[src/rtl/change_dispenser.sv]
// change_dispenser: payout side of the vending machine.
// Accepts a change amount in cents and drives the coin ejector one coin at a
// time over a valid/ack handshake. Coins are chosen greedily (largest first)
// from per-denomination inventories. Any unpayable residue is reported.
//
// Optional build macro: CHANGE_TIMEOUT_EN adds an ack watchdog that aborts
// the transaction with jam=1 after TIMEOUT_CYCLES cycles without eject_ack.
//
// Ports:
//   clk, reset       clock; synchronous active-high reset
//   start, amount    request payout of amount (cents), sampled in IDLE only
//   refill           reload every inventory to INV_INIT, IDLE only
//   eject_ack        ejector accepted the presented coin
//   eject_valid      coin request presented
//   eject_coin       0 none, 1 nickel, 2 dime, 3 quarter, 4 fifty, 5 dollar
//   busy             state is not IDLE
//   done             one-cycle pulse at transaction end
//   short_flag       last transaction left an unpaid residue
//   shortfall        unpaid residue in cents
//   jam              ack timeout abort (0 unless CHANGE_TIMEOUT_EN)
module change_dispenser #(
  parameter int unsigned INV_INIT       = 20,
  parameter int unsigned TIMEOUT_CYCLES = 1000
) (
  input  logic       clk,
  input  logic       reset,
  input  logic       start,
  input  logic [8:0] amount,
  input  logic       refill,
  input  logic       eject_ack,
  output logic       eject_valid,
  output logic [2:0] eject_coin,
  output logic       busy,
  output logic       done,
  output logic       short_flag,
  output logic [8:0] shortfall,
  output logic       jam
);

  localparam int unsigned AmtW   = 9;
  localparam int unsigned InvW   = 8;
  localparam int unsigned CoinW  = 3;
  localparam int unsigned NumDen = 5;
  localparam logic [InvW-1:0] InvInit = InvW'(INV_INIT);

  typedef enum logic [1:0] {IDLE, SELECT, EJECT, DONE} stateT;

  stateT            state, stateNext;
  logic [AmtW-1:0]  remaining, remainingNext;
  logic [InvW-1:0]  inv [NumDen];
  logic [InvW-1:0]  invNext [NumDen];
  logic             validNext, busyNext, doneNext, shortFlagNext;
  logic [CoinW-1:0] coinNext, pick, coinIdx;
  logic [AmtW-1:0]  shortfallNext;
  logic             found;

  // Coin code to value in cents; code 0 is "no coin".
  function automatic logic [AmtW-1:0] coinValue(input logic [CoinW-1:0] code);
    case (code)
      3'd1:    coinValue = 9'd5;
      3'd2:    coinValue = 9'd10;
      3'd3:    coinValue = 9'd25;
      3'd4:    coinValue = 9'd50;
      3'd5:    coinValue = 9'd100;
      default: coinValue = 9'd0;
    endcase
  endfunction

  // Inventory slot of the coin being presented (code 1 -> slot 0).
  assign coinIdx = CoinW'(eject_coin - 3'd1);

`ifdef CHANGE_TIMEOUT_EN
  localparam int unsigned TimerW = 16;
  logic [TimerW-1:0] timer, timerNext;
  logic              jamNext;
`else
  assign jam = 1'b0;
  // Parameter only meaningful with the watchdog; keep it referenced.
  if (TIMEOUT_CYCLES == 0) begin : gNoTimeout
  end
`endif

  // Next-state and next-output logic.
  always_comb begin
    stateNext     = state;
    remainingNext = remaining;
    invNext       = inv;
    validNext     = eject_valid;
    coinNext      = eject_coin;
    shortFlagNext = short_flag;
    shortfallNext = shortfall;
    found         = 1'b0;
    pick          = '0;
`ifdef CHANGE_TIMEOUT_EN
    jamNext       = jam;
    timerNext     = '0;
`endif
    case (state)
      IDLE: begin
        if (start) begin
          remainingNext = amount;
          shortFlagNext = 1'b0;
          shortfallNext = '0;
`ifdef CHANGE_TIMEOUT_EN
          jamNext       = 1'b0;
`endif
          stateNext     = SELECT;
        end else if (refill) begin
          for (int i = 0; i < NumDen; i++) invNext[i] = InvInit;
        end
      end
      SELECT: begin
        // Largest denomination that fits and is still stocked.
        for (int i = NumDen - 1; i >= 0; i--) begin
          if (!found && inv[i] != '0 && coinValue(CoinW'(i + 1)) <= remaining) begin
            found = 1'b1;
            pick  = CoinW'(i + 1);
          end
        end
        if (remaining == '0) begin
          stateNext = DONE;
        end else if (found) begin
          coinNext  = pick;
          validNext = 1'b1;
          stateNext = EJECT;
        end else begin
          shortFlagNext = 1'b1;
          shortfallNext = remaining;
          stateNext     = DONE;
        end
      end
      EJECT: begin
        if (eject_ack) begin
          remainingNext    = remaining - coinValue(eject_coin);
          invNext[coinIdx] = inv[coinIdx] - 8'd1;
          validNext        = 1'b0;
          coinNext         = '0;
          stateNext        = SELECT;
`ifdef CHANGE_TIMEOUT_EN
        end else if (timer == TimerW'(TIMEOUT_CYCLES - 1)) begin
          // Abort without deducting the pending coin.
          validNext     = 1'b0;
          coinNext      = '0;
          jamNext       = 1'b1;
          shortFlagNext = 1'b1;
          shortfallNext = remaining;
          stateNext     = DONE;
        end else begin
          timerNext = timer + 16'd1;
`endif
        end
      end
      DONE:    stateNext = IDLE;
      default: stateNext = IDLE;
    endcase
    doneNext = (stateNext == DONE);
    busyNext = (stateNext != IDLE);
  end

  // State and output registers.
  always_ff @(posedge clk) begin
    if (reset) begin
      state       <= IDLE;
      remaining   <= '0;
      eject_valid <= 1'b0;
      eject_coin  <= '0;
      busy        <= 1'b0;
      done        <= 1'b0;
      short_flag  <= 1'b0;
      shortfall   <= '0;
      for (int i = 0; i < NumDen; i++) inv[i] <= InvInit;
`ifdef CHANGE_TIMEOUT_EN
      jam         <= 1'b0;
      timer       <= '0;
`endif
    end else begin
      state       <= stateNext;
      remaining   <= remainingNext;
      eject_valid <= validNext;
      eject_coin  <= coinNext;
      busy        <= busyNext;
      done        <= doneNext;
      short_flag  <= shortFlagNext;
      shortfall   <= shortfallNext;
      for (int i = 0; i < NumDen; i++) inv[i] <= invNext[i];
`ifdef CHANGE_TIMEOUT_EN
      jam         <= jamNext;
      timer       <= timerNext;
`endif
    end
  end

endmodule
[config.mk]
export PLATFORM = asap7
export DESIGN_NAME = change_dispenser
export DESIGN_NICKNAME = d
export VERILOG_FILES = /design/src/rtl/change_dispenser.sv
export SDC_FILE = /design/constraint.sdc
export NUM_CORES = 1
export LEC_CHECK = 0
export BUFFER_PORTS_ARGS = -buffer_cell BUFx4_ASAP7_75t_R
export CORE_MARGIN = 1
export CORE_UTILIZATION = 55
export CORNER = BC
export DETAILED_ROUTE_END_ITERATION = 10
export PLACE_DENSITY_LB_ADDON = 0.1
export REMOVE_ABC_BUFFERS = 1
export SYNTH_ARGS = -nofsm -noshare
export SYNTH_HDL_FRONTEND = slang
export SYNTH_SLANG_ARGS = --single-unit
[constraint.sdc]
# times in ps, capacitances in fF
create_clock -name clk -period 840 [get_ports clk]
set_clock_uncertainty 20 [all_clocks]
set_input_delay 126 -clock clk [delete_from_list [all_inputs] [get_ports clk]]
set_output_delay 126 -clock clk [all_outputs]
set_load 2 [all_outputs]
# Word-level counts from Yosys, hierarchy flattened
# Cells that the tools add are included.
classes:
  n_addsub: 3
  order_cmp: 7
  eq_ne: 16
  muxes: 52
  bitwise_logic: 1
  n_reduce_logical: 29
op_table:
  columns: ["operator", "n"]
  rows:
  - ["$mux W40", 3]
  - ["$pmux W40 S2", 1]
  - ["$mux W9", 7]
  - ["$bwmux W40", 1]
  - ["$reduce_bool A8 Y1", 5]
  - ["$pmux W9 S2", 2]
  - ["$pmux W7 S5", 1]
  - ["$bmux W8 S3", 1]
  - ["$demux W8 S3", 1]
  - ["$mux W3", 8]
  - ["$mux W8", 3]
  - ["$mux W1", 18]
  - ["$ne A2 B2 Y1 const B", 7]
  - ["$reduce_and A4 Y1", 3]
  - ["$logic_and A1 B1 Y1", 10]
  - ["$le A3 B9 Y1 const A", 1]
  - ["$le A4 B9 Y1 const A", 1]
  - ["$le A5 B9 Y1 const A", 1]
  - ["$le A6 B9 Y1 const A", 1]
  - ["$le A7 B9 Y1 const A", 1]
  - ["$logic_not A9 Y1", 1]
  - ["$sub A9 B9 Y9", 1]
  - ["$pmux W2 S4", 1]
  - ["$reduce_bool A2 Y1", 4]
  - ["other kinds (16)", 25]
word_totals:
  reg_bits: 67
  inputBits: 14
  out_inout_bits: 17
  elab_cells: 121

# Longest topological paths before layout
# Gate-level depths: netlist of run 1.
depth:
  ltp_word: 28
  ltp_mapped: 17
  depth_no_buf: 15

# Least setup slack after synthesis of run 1
# Ideal clock, no wire load.
synth_timing:
  path_kind: "register to register"
  startpoint: "register eject_coin[1]"
  endpoint: "register remaining[7]"
  setup_time_ps: 15.0
  arrival_ps: 349.8
  required_time_ps: 805.0
  path_slack_ps: 455.2
  stages_incl_launch_ff: 18
  n_path_buf: 3
  period_less_slack_ps: 384.8
  path_cell_list: "DFFHQNx1 > BUFx6f > BUFx6f > AND2x2 > OA21x2 > FAx1 > INVx1 > OA211x2 > OA211x2 > BUFx2 > FAx1 > INVx1 > AO21x1 > OA211x2 > OA21x2 > NOR2x1 > AO21x1 > AND2x2"
synth_via:
  elab_chain_len: 7
  word_cells_on_any_way: 11
  classes_between: "1 x add/sub; 5 x eq/ne; 5 x mux"
synth_lines:
  columns: ["item", "line_no", "source"]
  rows:
  - ["start: declaration", "32", "output logic [2:0] eject_coin,"]
  - ["start signal: assignment", "180", "eject_coin <= coinNext;"]
  - ["$eq A3 B3 Y1 (tied with other cells)", "59", "case (code)"]
  - ["$pmux W7 S5 (*)", "59", null]
  - ["$mux W9 (*)", "133", "if (eject_ack) begin"]
  - ["$mux W9 (*)", "98", "case (state)"]
  - ["$sub A9 B9 Y9 (*)", "134", "remainingNext = remaining - coinValue(eject_coin);"]
  - ["$mux W9 (*)", "133", null]
  - ["$pmux W9 S2 (*)", "98", null]
  - ["end signal: assignment", "178", "remaining <= remainingNext;"]
  - ["end: declaration", "49", "logic [AmtW-1:0] remaining, remainingNext;"]
# Every way passes the cells marked *; elsewhere a longest branch is shown, timed or not. The select of a mux whose other input is x is not followed.
# A chain may end at the register's enable or synchronous reset.

# Worst setup path in the final report of run 1
# Ends and elaborated chain as after synthesis.

==> summary.md, run 1 <==
| Metric | Value |
|---|---|
| Die W | `~12 um` |
| Dpl cells | `550` |
| CP arrival | `between 500 and 600 ps` |
| Worst hold path type | `flop to flop` |
| Ant diodes | `0` |
| Final HPWL DP | `about 890 um` |
| FF+latch area | `19.5 um2` |
| Post-Syn Area per Cell | `between 0.1 and 0.15 um2` |
| Routing usage on M3 | `21.7%` |
| Starting Density | `~57%` |
| Sequential cell area fraction in the yosys report | `between 30% and 40%` |
| Routed via count | `4373` |
| Crit path kind | `flop to flop` |
| Initial drt markers | `roughly 120` |
| Maximum VDD drop | `between 0.002 and 0.0025 V` |
| Fin cells | `around 570` |
| Core Area | `102 um2` |
| Hold-fix buffers, CTS | `0` |
| Longest Clk Path Bufs | `2` |
| Commonest cells after routing, fill and taps aside | `67 x DFFHQNx1, 58 x INVx1, 38 x AND2x2, 37 x AO21x1, 32 x NAND2x1` |
| Critical Path End | `remaining[7]` |
| CTS Buf Count | `9` |
| Vias per cell | `between 7 and 8` |
| Post-CTS Setup Inserts | `0` |
| Tcrit/Tclk final | `57.5%` |
| DR pass1 iterations | `4` |
| Max Fclk | `between 2 and 2.5 GHz` |
| Crit path capture type | `flop` |
| Die H | `roughly 12 um` |
| Clk pin slew, worst setup/hold paths | `26 ps` |
| Clock latency on the worst-skew pair | `roughly 47 ps` |
| Reg2reg setup slack | `roughly 360 ps` |
| Post-DR wirelength/cell | `2.20 um` |
| Vias in the first global route | `3886` |
| Cell Area, Synth | `58.5 um2` |
| Seq cells post-synth | `between 60 and 70` |
| R2R Path Start | `eject_coin[1]` |
| Critical Path RT | `859 ps` |
| Final setup viols | `0` |
| IO Count | `31` |
| PostCTS Resize Cnt | `0` |
| Final Max Slew Viols | `0` |
| Final wirelength | `roughly 1200 um` |
| Top-area cell type share of the netlist area | `33.4%` |
| R2R depth | `15` |
| Pwr Density | `5340 mW/mm2` |
| H-Tree Depth | `3` |
| Layout overhead on the synthesized area | `7.76%` |
| Routed Antenna Nets | `0` |
| Global routing's busiest layer | `M2` |
| Cell row count | `37` |
| Distinct cells, synth | `35` |
| CTS tree | `done` |
| Die Footprint | `152 um2` |
| Clock Sinks | `67` |
| Grt ovf | `0` |
| Mapped Cells | `481` |
| Largest net degree at the start of global routing | `46` |
| Commonest non-fill, non-tap cell in the layout | `DFFHQNx1` |
| Synth warn | `1` |
| Fill count | `~570` |
| Final GP Congestion | `0.556` |
| Clock root buffer master | `BUFx2` |
| First-pass GRT wire length | `1950 um` |
| Hold Vio Cnt, Final | `0` |
| Post-synth top area cell | `DFFHQNx1` |
| Synth top area cells | `DFFHQNx1 33%, AND2x2 5.7%, AO21x1 5.5%` |
| Peak fanout along the critical path | `40` |
| Worst-Margin Slew | `240 ps` |
| All-layer global routing usage | `approximately a tenth` |
| Crit Reg-Reg Endpoint | `remaining[7]` |
| DRC viols | `0` |
| Worst rel slew slack | `25.0%` |
| Leak pwr | `a little over 40 nW` |
| Crit start category | `flop` |
| IO buf count | `29` |
| Final Net Count | `between 500 and 600` |
| Share of cells above drive strength 1 | `between 30% and 40%` |
| Area of the multi-input gates | `roughly 33 um2` |
| Crit path from | `eject_coin[1]` |
| GRT M4 Usage | `2.31%` |
| RSZ-0062 raised after global routing | `false` |
| Period minus WS final | `483 ps` |
| Max_cap viols | `0` |
| M2 Use GR | `23.1%` |
| Status | `finished, final reports clean` |
| Setup_tns | `0 ps` |
stage by stage:
step           total power [W]  hold slack (ps)  instance area (um2)  util [%]  worst slack (ps)
3_5_place_dp          0.000231             15.5                 60.9      59.4               361
2_1_floorplan         0.000214             14.6                 55.7         -               385
6_report              0.000336             16.3                 63.0      61.5               357
5_1_grt               0.000344             17.2                 63.0      61.5               343
4_1_cts               0.000336             16.5                 63.0      61.5               362
3_3_place_gp          0.000230             15.3                 60.9      59.4               368
critical path: stages (launching register included):
cell and delay [ps]:
DFFHQNx1 134, INVx2 37, AND2x2 29, OA21x2 20, FAx1 17, INVx1 21
OA211x2 28, OA211x2 28, FAx1 25, INVx1 13, AO21x1 17, OA211x2 26
OA21x2 18, NOR2x1 7, AO21x1 13, AND2x2 14
synth_stat cells:
| master | number |
|---|---|
| AO32x1 | 19 |
| NAND2x1 | 32 |
| OA21x2 | 20 |
| OR5x1 | 1 |
| NOR2x1 | 16 |
| OA22x2 | 2 |
| OA211x2 | 23 |
| INVx2 | 3 |
| BUFx3 | 2 |
| AND4x1 | 7 |
| AO22x1 | 13 |
| INVx1 | 58 |
| MAJx2 | 3 |
| XNOR2x2 | 9 |
| AOI21x1 | 6 |
| BUFx6f | 3 |
| DFFHQNx1 | 67 |
| XOR2x2 | 2 |
| OR2x2 | 8 |
| OAI21x1 | 3 |
| XNOR2x1 | 1 |
| TIELOx1 | 1 |
| OR4x1 | 1 |
| AND2x2 | 38 |
| OR3x1 | 22 |
| AND5x1 | 7 |
| AOI211x1 | 3 |
| BUFx2 | 29 |
| AO21x1 | 37 |
| AO32x2 | 2 |
| NAND3x1 | 3 |
| AO33x2 | 1 |
| OAI22x1 | 14 |
| AND3x1 | 22 |
| FAx1 | 3 |
power breakdown:
part / switching [W] / internal (W) / total [W] / leakage, nW
clock network: 0.0000458 / 0.0000639 / 0.000110 / 1.85
logic: 0.0000476 / 0.0000448 / 0.0000924 / 28.8
registers: 0.00000997 / 0.000124 / 0.000134 / 10.6
routing by layer:
layer	up-vias	share of wire (%)	routed length, um
M3	251	52	647
M5	0	1.5	19
M4	27	8.7	108
M7	-	0	0
M1	1686	-	-
M6	0	0	0
M2	2409	38	469
state kept, by name, indices dropped and copies added (netlist names):
name,count
busy,1
eject_coin,3
inv,40
remaining,9
state,2
short_flag,1
done,1
eject_valid,1
shortfall,9
final cells by class:
cell class,count,area share [%]
clock inverters,1,0.116
clock buffers,14,3.29
inverters,61,4.30
flip-flops and latches,67,31.0
well taps,74,3.43
multi-input cells,318,53.1
tie cells,1,0.0694
repair buffers,29,4.70
how the worst min path moves through the flow:
stage | to | start | depth (start not counted) | slack, ps
3_5_place_dp | shortfall[1] | shortfall[1] | 1 | 16
3_3_place_gp | shortfall[7] | shortfall[7] | 1 | 15
4_1_cts | shortfall[1] | shortfall[1] | 1 | 17
6_report | shortfall[1] | shortfall[1] | 1 | 16
2_1_floorplan | shortfall[0] | shortfall[0] | 1 | 15
5_1_grt | shortfall[8] | shortfall[8] | 1 | 17
cell families after synthesis:
| kind of cell | count (synthesis) | synth area share, % |
|---|---|---|
| and+or+nand+nor | 157 | 24.5 |
| xor gates and xnor gates | 12 | 3.32 |
| DFF | 67 | 33.4 |
| AOI/OAI and AO/OA | 143 | 27.7 |
| other | 1 | 0.0748 |
| buffers and inverters | 95 | 9.30 |
| adders and majority gates | 6 | 1.72 |
Note: power is estimated with default switching activity, not from simulation.
==> run 2: changes to the inputs <==
- clock period: 840 -> 470 ps (I/O delays scaled with it)
==> run 2 against run 1 <==
Utilization is essentially flat; sequential share of layout area is essentially flat; sequential power grew 76%; routed wire length grew 0.64%; non-clock buffer count grew 4; maximum frequency grew 22%; die area is the same; combinational power grew 81%; clock power grew 49%; final cell count grew 0.88%; count of clock-buffer cells in the layout is the same; sequential cell count is the same.
==> summary.md, run 2 (synthesis gave the netlist of run 1 again) <==
| Metric | Value |
|---|---|
| Pwr Density | `9010 mW/mm2 (+69%)` |
| Grt ovf | `0 (unchanged)` |
| Final setup viols | `0 (unchanged)` |
| Core Area | `102 um2 (unchanged)` |
| Routing usage on M3 | `22.1% (+0.39 points)` |
| Final GP Congestion | `0.567 (+2.1%)` |
| Die Footprint | `152 um2 (unchanged)` |
| Longest Clk Path Bufs | `2 (unchanged)` |
| Worst-Margin Slew | `164 ps (-75.7 ps)` |
| Peak fanout along the critical path | `11 (-73%)` |
| Vias per cell | `7.67 (-0.88%)` |
| IO Count | `31 (unchanged)` |
| DRC viols | `0 (unchanged)` |
| Tcrit/Tclk final | `84.1% (+27 points)` |
| Wire length on M2 | `469 um (unchanged)` |
| Crit path capture type | `flop` |
| Crit path kind | `flop to flop` |
| Period minus WS final | `395 ps (-88.2 ps)` |
| Starting Density | `57.0% (unchanged)` |
| Share of cells above drive strength 1 | `32.3% (+0.69 points)` |
| Setup_tns | `0 ps (unchanged)` |
| Die W | `12.3 um (unchanged)` |
| Largest net degree at the start of global routing | `33 (-28%)` |
| M3 WL | `637 um (-1.5%)` |
| Clock root buffer master | `BUFx2` |
| Tightest hold margin | `16.2 ps (-0.0979 ps)` |
| Status | `finished, final reports clean` |
| Final wirelength | `1250 um (+0.64%)` |
| Post-DR wirelength/cell | `2.20 um (-0.24%)` |
| Worst hold path type | `flop to flop` |
| Maximum VDD drop | `0.00292 V (+38%)` |
| Cell row count | `37 (unchanged)` |
| Layout overhead on the synthesized area | `7.73% (about the same)` |
| Max_cap viols | `0 (unchanged)` |
| Worst rel slew slack | `48.7% (+24 points)` |
| Clk pin slew, worst setup/hold paths | `27 ps (about the same)` |
| Leak pwr | `41.2 nW (about the same)` |
| Critical Path RT | `493 ps (-366 ps)` |
| Clock Sinks | `67 (unchanged)` |
| Final HPWL DP | `919 um (+3.1%)` |
| Commonest non-fill, non-tap cell in the layout | `DFFHQNx1` |
| All-layer global routing usage | `10.4% (+0.17 points)` |
| Hold Vio Cnt, Final | `0 (unchanged)` |
| Final Net Count | `508 (+0.79%)` |
| Number of flip-flops in the largest register | `40 (unchanged)` |
| Crit start category | `flop` |
| Largest regs | `inv: 40 flops, remaining: 9 flops, shortfall: 9 flops` |
| CTS tree | `done` |
| First-pass GRT wire length | `1990 um (+2.2%)` |
| Reg with most FFs | `inv` |
| Global routing's busiest layer | `M2` |
| Commonest cells after routing, fill and taps aside | `67 x DFFHQNx1, 58 x INVx1, 38 x AND2x2, 37 x AO21x1, 32 x NAND2x1` |
| Hold-fix buffers, CTS | `0 (unchanged)` |
| Die H | `12.3 um (unchanged)` |
| Max Fclk | `2.53 GHz (+22%)` |
| RSZ-0062 raised after global routing | `false` |
| Routed via count | `4373 (unchanged)` |
| Final Max Slew Viols | `0 (unchanged)` |
| GRT M4 Usage | `1.86% (-0.45 points)` |
| IO buf count | `29 (unchanged)` |
| CTS Buf Count | `9 (unchanged)` |
| Routed Antenna Nets | `0 (unchanged)` |
| CP arrival | `418 ps (-84 ps)` |
| PostCTS Resize Cnt | `0 (unchanged)` |
| Ant diodes | `0 (unchanged)` |
| M2 Use GR | `23.0% (-0.14 points)` |
| Initial drt markers | `124 (+6.0%)` |
| Post-CTS Setup Inserts | `0 (unchanged)` |
| Routed M4 length | `109 um (+0.93%)` |
| Clock latency on the worst-skew pair | `48 ps (about the same)` |
| DR pass1 iterations | `4 (unchanged)` |
| Vias in the first global route | `4006 (+3.1%)` |
| H-Tree Depth | `3 (unchanged)` |
-- run 2: changes by cell type in the layout (fill, tap and decap cells not counted) --
cell	change
BUFx12	-1
BUFx24	-1
BUFx3	+4
BUFx4f	+2
INVx3	+1
-- run 2: layer usage --
metal | share of wire, % | vias to the layer above
M7 | 0 | -
M3 | 51 | 269
M5 | 2.9 | 0
M2 | 37 | 2374
M4 | 8.7 | 36
M1 | - | 1694
M6 | 0 | 0
-- run 2: final cells by class --
class / count / area (um2)
inverter: 61 / 2.71
clock buffer: 14 / 1.63
clock inverter: 2 / 0.146
fill: 590 / 39.5
tie: 1 / 0.0437
tap: 74 / 2.16
multi-input combinational: 318 / 33.4
timing repair buffer: 33 / 3.31
sequential: 67 / 19.5
-- run 2: through the flow --
stage / util (%) / total power [W] / std cells / setup WS (ps) / area, um2
global placement: 59.7 / 0.000410 / 554 / 79.5 / 61.2
floorplan: - / 0.000382 / 447 / 15.3 / 55.7
global route: 61.5 / 0.000582 / 570 / 61.1 / 63.0
finish: 61.5 / 0.000567 / 570 / 75.0 / 63.0
detailed placement: 59.7 / 0.000411 / 554 / 73.8 / 61.2
CTS: 61.5 / 0.000568 / 570 / 77.3 / 63.0
-- run 2: worst paths after layout --
path	start	endpoint	slack [ps]	cells after the start
max	eject_coin[2]	remaining[7]	75	15
max reg2reg	eject_coin[2]	remaining[7]	75	15
min	shortfall[0]	shortfall[0]	16	1
min reg2reg	shortfall[0]	shortfall[0]	16	1
-- run 2: worst max-delay path, stage by stage (launching register included) --
cell and delay (ps):
DFFHQNx1 67, INVx2 23, AND2x2 32, OA21x2 23
FAx1 17, INVx1 21, OA211x2 27, OA211x2 27
FAx1 25, INVx1 13, AO21x1 17, OA211x2 26
OA21x2 18, NOR2x1 7, AO21x1 12, AND2x2 14
-- run 2: report_power, final --
| part | switching [W] | internal, W |
|---|---|---|
| logic | 0.0000872 | 0.0000796 |
| registers | 0.0000143 | 0.000222 |
| clock network | 0.0000810 | 0.0000831 |
| total | 0.000183 | 0.000385 |
==> run 3: changes to the inputs <==
- clock period: 470 -> 390 ps (I/O delays scaled with it)
==> run 3 against run 2 <==
Power grew 19%; combinational power up 23%; worst setup slack worse by 52 ps; first-iteration DRC count rose by 19%; routed wire length decreased by 0.40%; final cell count up 1.4%; highest routed layer unchanged.
==> summary.md, run 3 (synthesis gave the netlist of run 1 again) <==
| Metric | Value |
|---|---|
| Tcrit/Tclk final | `94.0% (+10 points)` |
| Final HPWL DP | `935 um (+1.7%)` |
| Leak pwr | `41.9 nW (+1.6%)` |
| IO Count | `31 (unchanged)` |
| Pwr Density | `10600 mW/mm2 (+18%)` |
| Share of cells above drive strength 1 | `33.3% (+1.1 points)` |
| Dpl ws | `26.8 ps (-47.0 ps)` |
| Starting Density | `57.0% (unchanged)` |
| Grt ovf | `0 (unchanged)` |
| Maximum VDD drop | `0.00364 V (+24%)` |
| Period minus WS final | `367 ps (-28.4 ps)` |
| Hold Vio Cnt, Final | `0 (unchanged)` |
| Cell row count | `37 (unchanged)` |
| RSZ-0062 raised after global routing | `false` |
| Status | `finished, final reports clean` |
| Final wirelength | `1250 um (-0.40%)` |
| Hold-fix buffers, CTS | `0 (unchanged)` |
| Routed via count | `4307 (-1.5%)` |
| H-Tree Depth | `3 (unchanged)` |
| Routed Antenna Nets | `0 (unchanged)` |
| Final setup viols | `0 (unchanged)` |
| Final Net Count | `516 (+1.6%)` |
| Vias per cell | `7.45 (-2.9%)` |
| Worst hold path type | `input port to flop` |
| Crit start category | `flop` |
| Crit path capture type | `flop` |
| Vias in the first global route | `3962 (-1.1%)` |
| IO buf count | `29 (unchanged)` |
| Wire length on M2 | `475 um (+1.3%)` |
| Clock latency on the worst-skew pair | `47 ps (about the same)` |
| CP arrival | `385 ps (-33 ps)` |
| Die H | `12.3 um (unchanged)` |
| Peak fanout along the critical path | `9 (-2)` |
| Worst rel slew slack | `62.9% (+14 points)` |
| DR pass1 iterations | `3 (-1)` |
| Post-DR wirelength/cell | `2.16 um (-1.8%)` |
| Largest regs | `inv: 40 flops, remaining: 9 flops, shortfall: 9 flops` |
| Post-CTS Setup Inserts | `0 (unchanged)` |
| Max_cap viols | `0 (unchanged)` |
| CTS tree | `done` |
| CTS Buf Count | `9 (unchanged)` |
| Max Fclk | `2.73 GHz (+7.8%)` |
| All-layer global routing usage | `10.4% (about the same)` |
| Commonest non-fill, non-tap cell in the layout | `DFFHQNx1` |
| Reg with most FFs | `inv` |
| Final Max Slew Viols | `0 (unchanged)` |
| Largest net degree at the start of global routing | `27 (-18%)` |
| Tightest hold margin | `12.8 ps (-3.45 ps)` |
| DRC viols | `0 (unchanged)` |
| Commonest cells after routing, fill and taps aside | `67 x DFFHQNx1, 58 x INVx1, 38 x AND2x2, 37 x AO21x1, 32 x NAND2x1` |
| Final GP Congestion | `0.558 (-1.6%)` |
| Clk pin slew, worst setup/hold paths | `25 ps (about the same)` |
| M3 WL | `658 um (+3.3%)` |
| Layout overhead on the synthesized area | `8.70%` |
| Crit path kind | `flop to flop` |
| Clock Sinks | `67 (unchanged)` |
| First-pass GRT wire length | `1980 um (-0.65%)` |
| Clock root buffer master | `BUFx2` |
| PostCTS Resize Cnt | `0 (unchanged)` |
| Critical Path RT | `408 ps (-84 ps)` |
| Core Area | `102 um2 (unchanged)` |
| Routed M4 length | `93 um (-15%)` |
| Number of flip-flops in the largest register | `40 (unchanged)` |
| Initial drt markers | `147 (+19%)` |
| Longest Clk Path Bufs | `2 (unchanged)` |
| Worst-Margin Slew | `119 ps (-45.7 ps)` |
| Ant diodes | `0 (unchanged)` |
| Die Footprint | `152 um2 (unchanged)` |
| Die W | `12.3 um (unchanged)` |
| Final worst-path setup slack | `23.4 ps (-51.6 ps)` |
[run 3: changes by cell type in the layout (fill, tap and decap cells not counted), sizes merged]
cell,before,now
BUF,47,57
INV,63,61
[run 3: path summary, 6_finish.rpt]
check	start	endpoint	slack [ps]	cells past startpoint
worst min-delay path	amount[8]	remaining[8]	13	3
worst min register to register	shortfall[0]	shortfall[0]	16	1
worst max-delay path	eject_coin[2]	remaining[7]	23	15
worst max register to register	eject_coin[2]	remaining[7]	23	15
[run 3: worst max-delay path, stage by stage (launching register included)]
cell	delay [ps]
DFFHQNx1	52
INVx2	9
AND2x2	26
OA21x2	23
FAx1	18
INVx1	21
OA211x2	28
OA211x2	27
FAx1	25
INVx1	14
AO21x1	17
OA211x2	26
OA21x2	18
NOR2x1	7
AO21x1	12
AND2x2	14
[run 3: cell type report]
type / instances / area (um2)
Tap cell: 74 / 2.16
Timing Repair Buffer: 41 / 4.01
Fill cell: 594 / 38.9
Multi-Input combinational cell: 318 / 33.4
Clock buffer: 16 / 1.65
Inverter: 61 / 2.71
Sequential cell: 67 / 19.5
Tie cell: 1 / 0.0437
[run 3: per-stage QoR]
step / cells / TNS (ps) / instance area (um2) / total power, W / util, %
after floorplan: 447 / -202 / 55.7 / 0.000461 / -
final: 578 / 0 / 63.6 / 0.000676 / 62.0
after global routing: 578 / 0 / 63.6 / 0.000693 / 62.0
after CTS: 578 / 0 / 63.6 / 0.000676 / 62.0
after detailed placement: 562 / 0 / 61.9 / 0.000498 / 60.4
after global placement: 562 / 0 / 61.9 / 0.000497 / 60.4
[run 3: per-layer routing]
| layer | up-vias | share of wire [%] | global-route usage, % |
|---|---|---|---|
| M1 | 1711 | - | - |
| M2 | 2364 | 38 | 22.8 |
| M3 | 205 | 53 | 22.6 |
| M4 | 27 | 7.5 | 2.23 |
| M5 | 0 | 1.5 | 2.36 |
| M6 | 0 | 0 | 0 |
| M7 | - | 0 | 0 |
[run 3: power by group]
group / internal [W] / switching (W)
combinational: 0.0000984 / 0.000108
sequential: 0.000268 / 0.0000148
clock: 0.0000951 / 0.0000921
total: 0.000461 / 0.000215
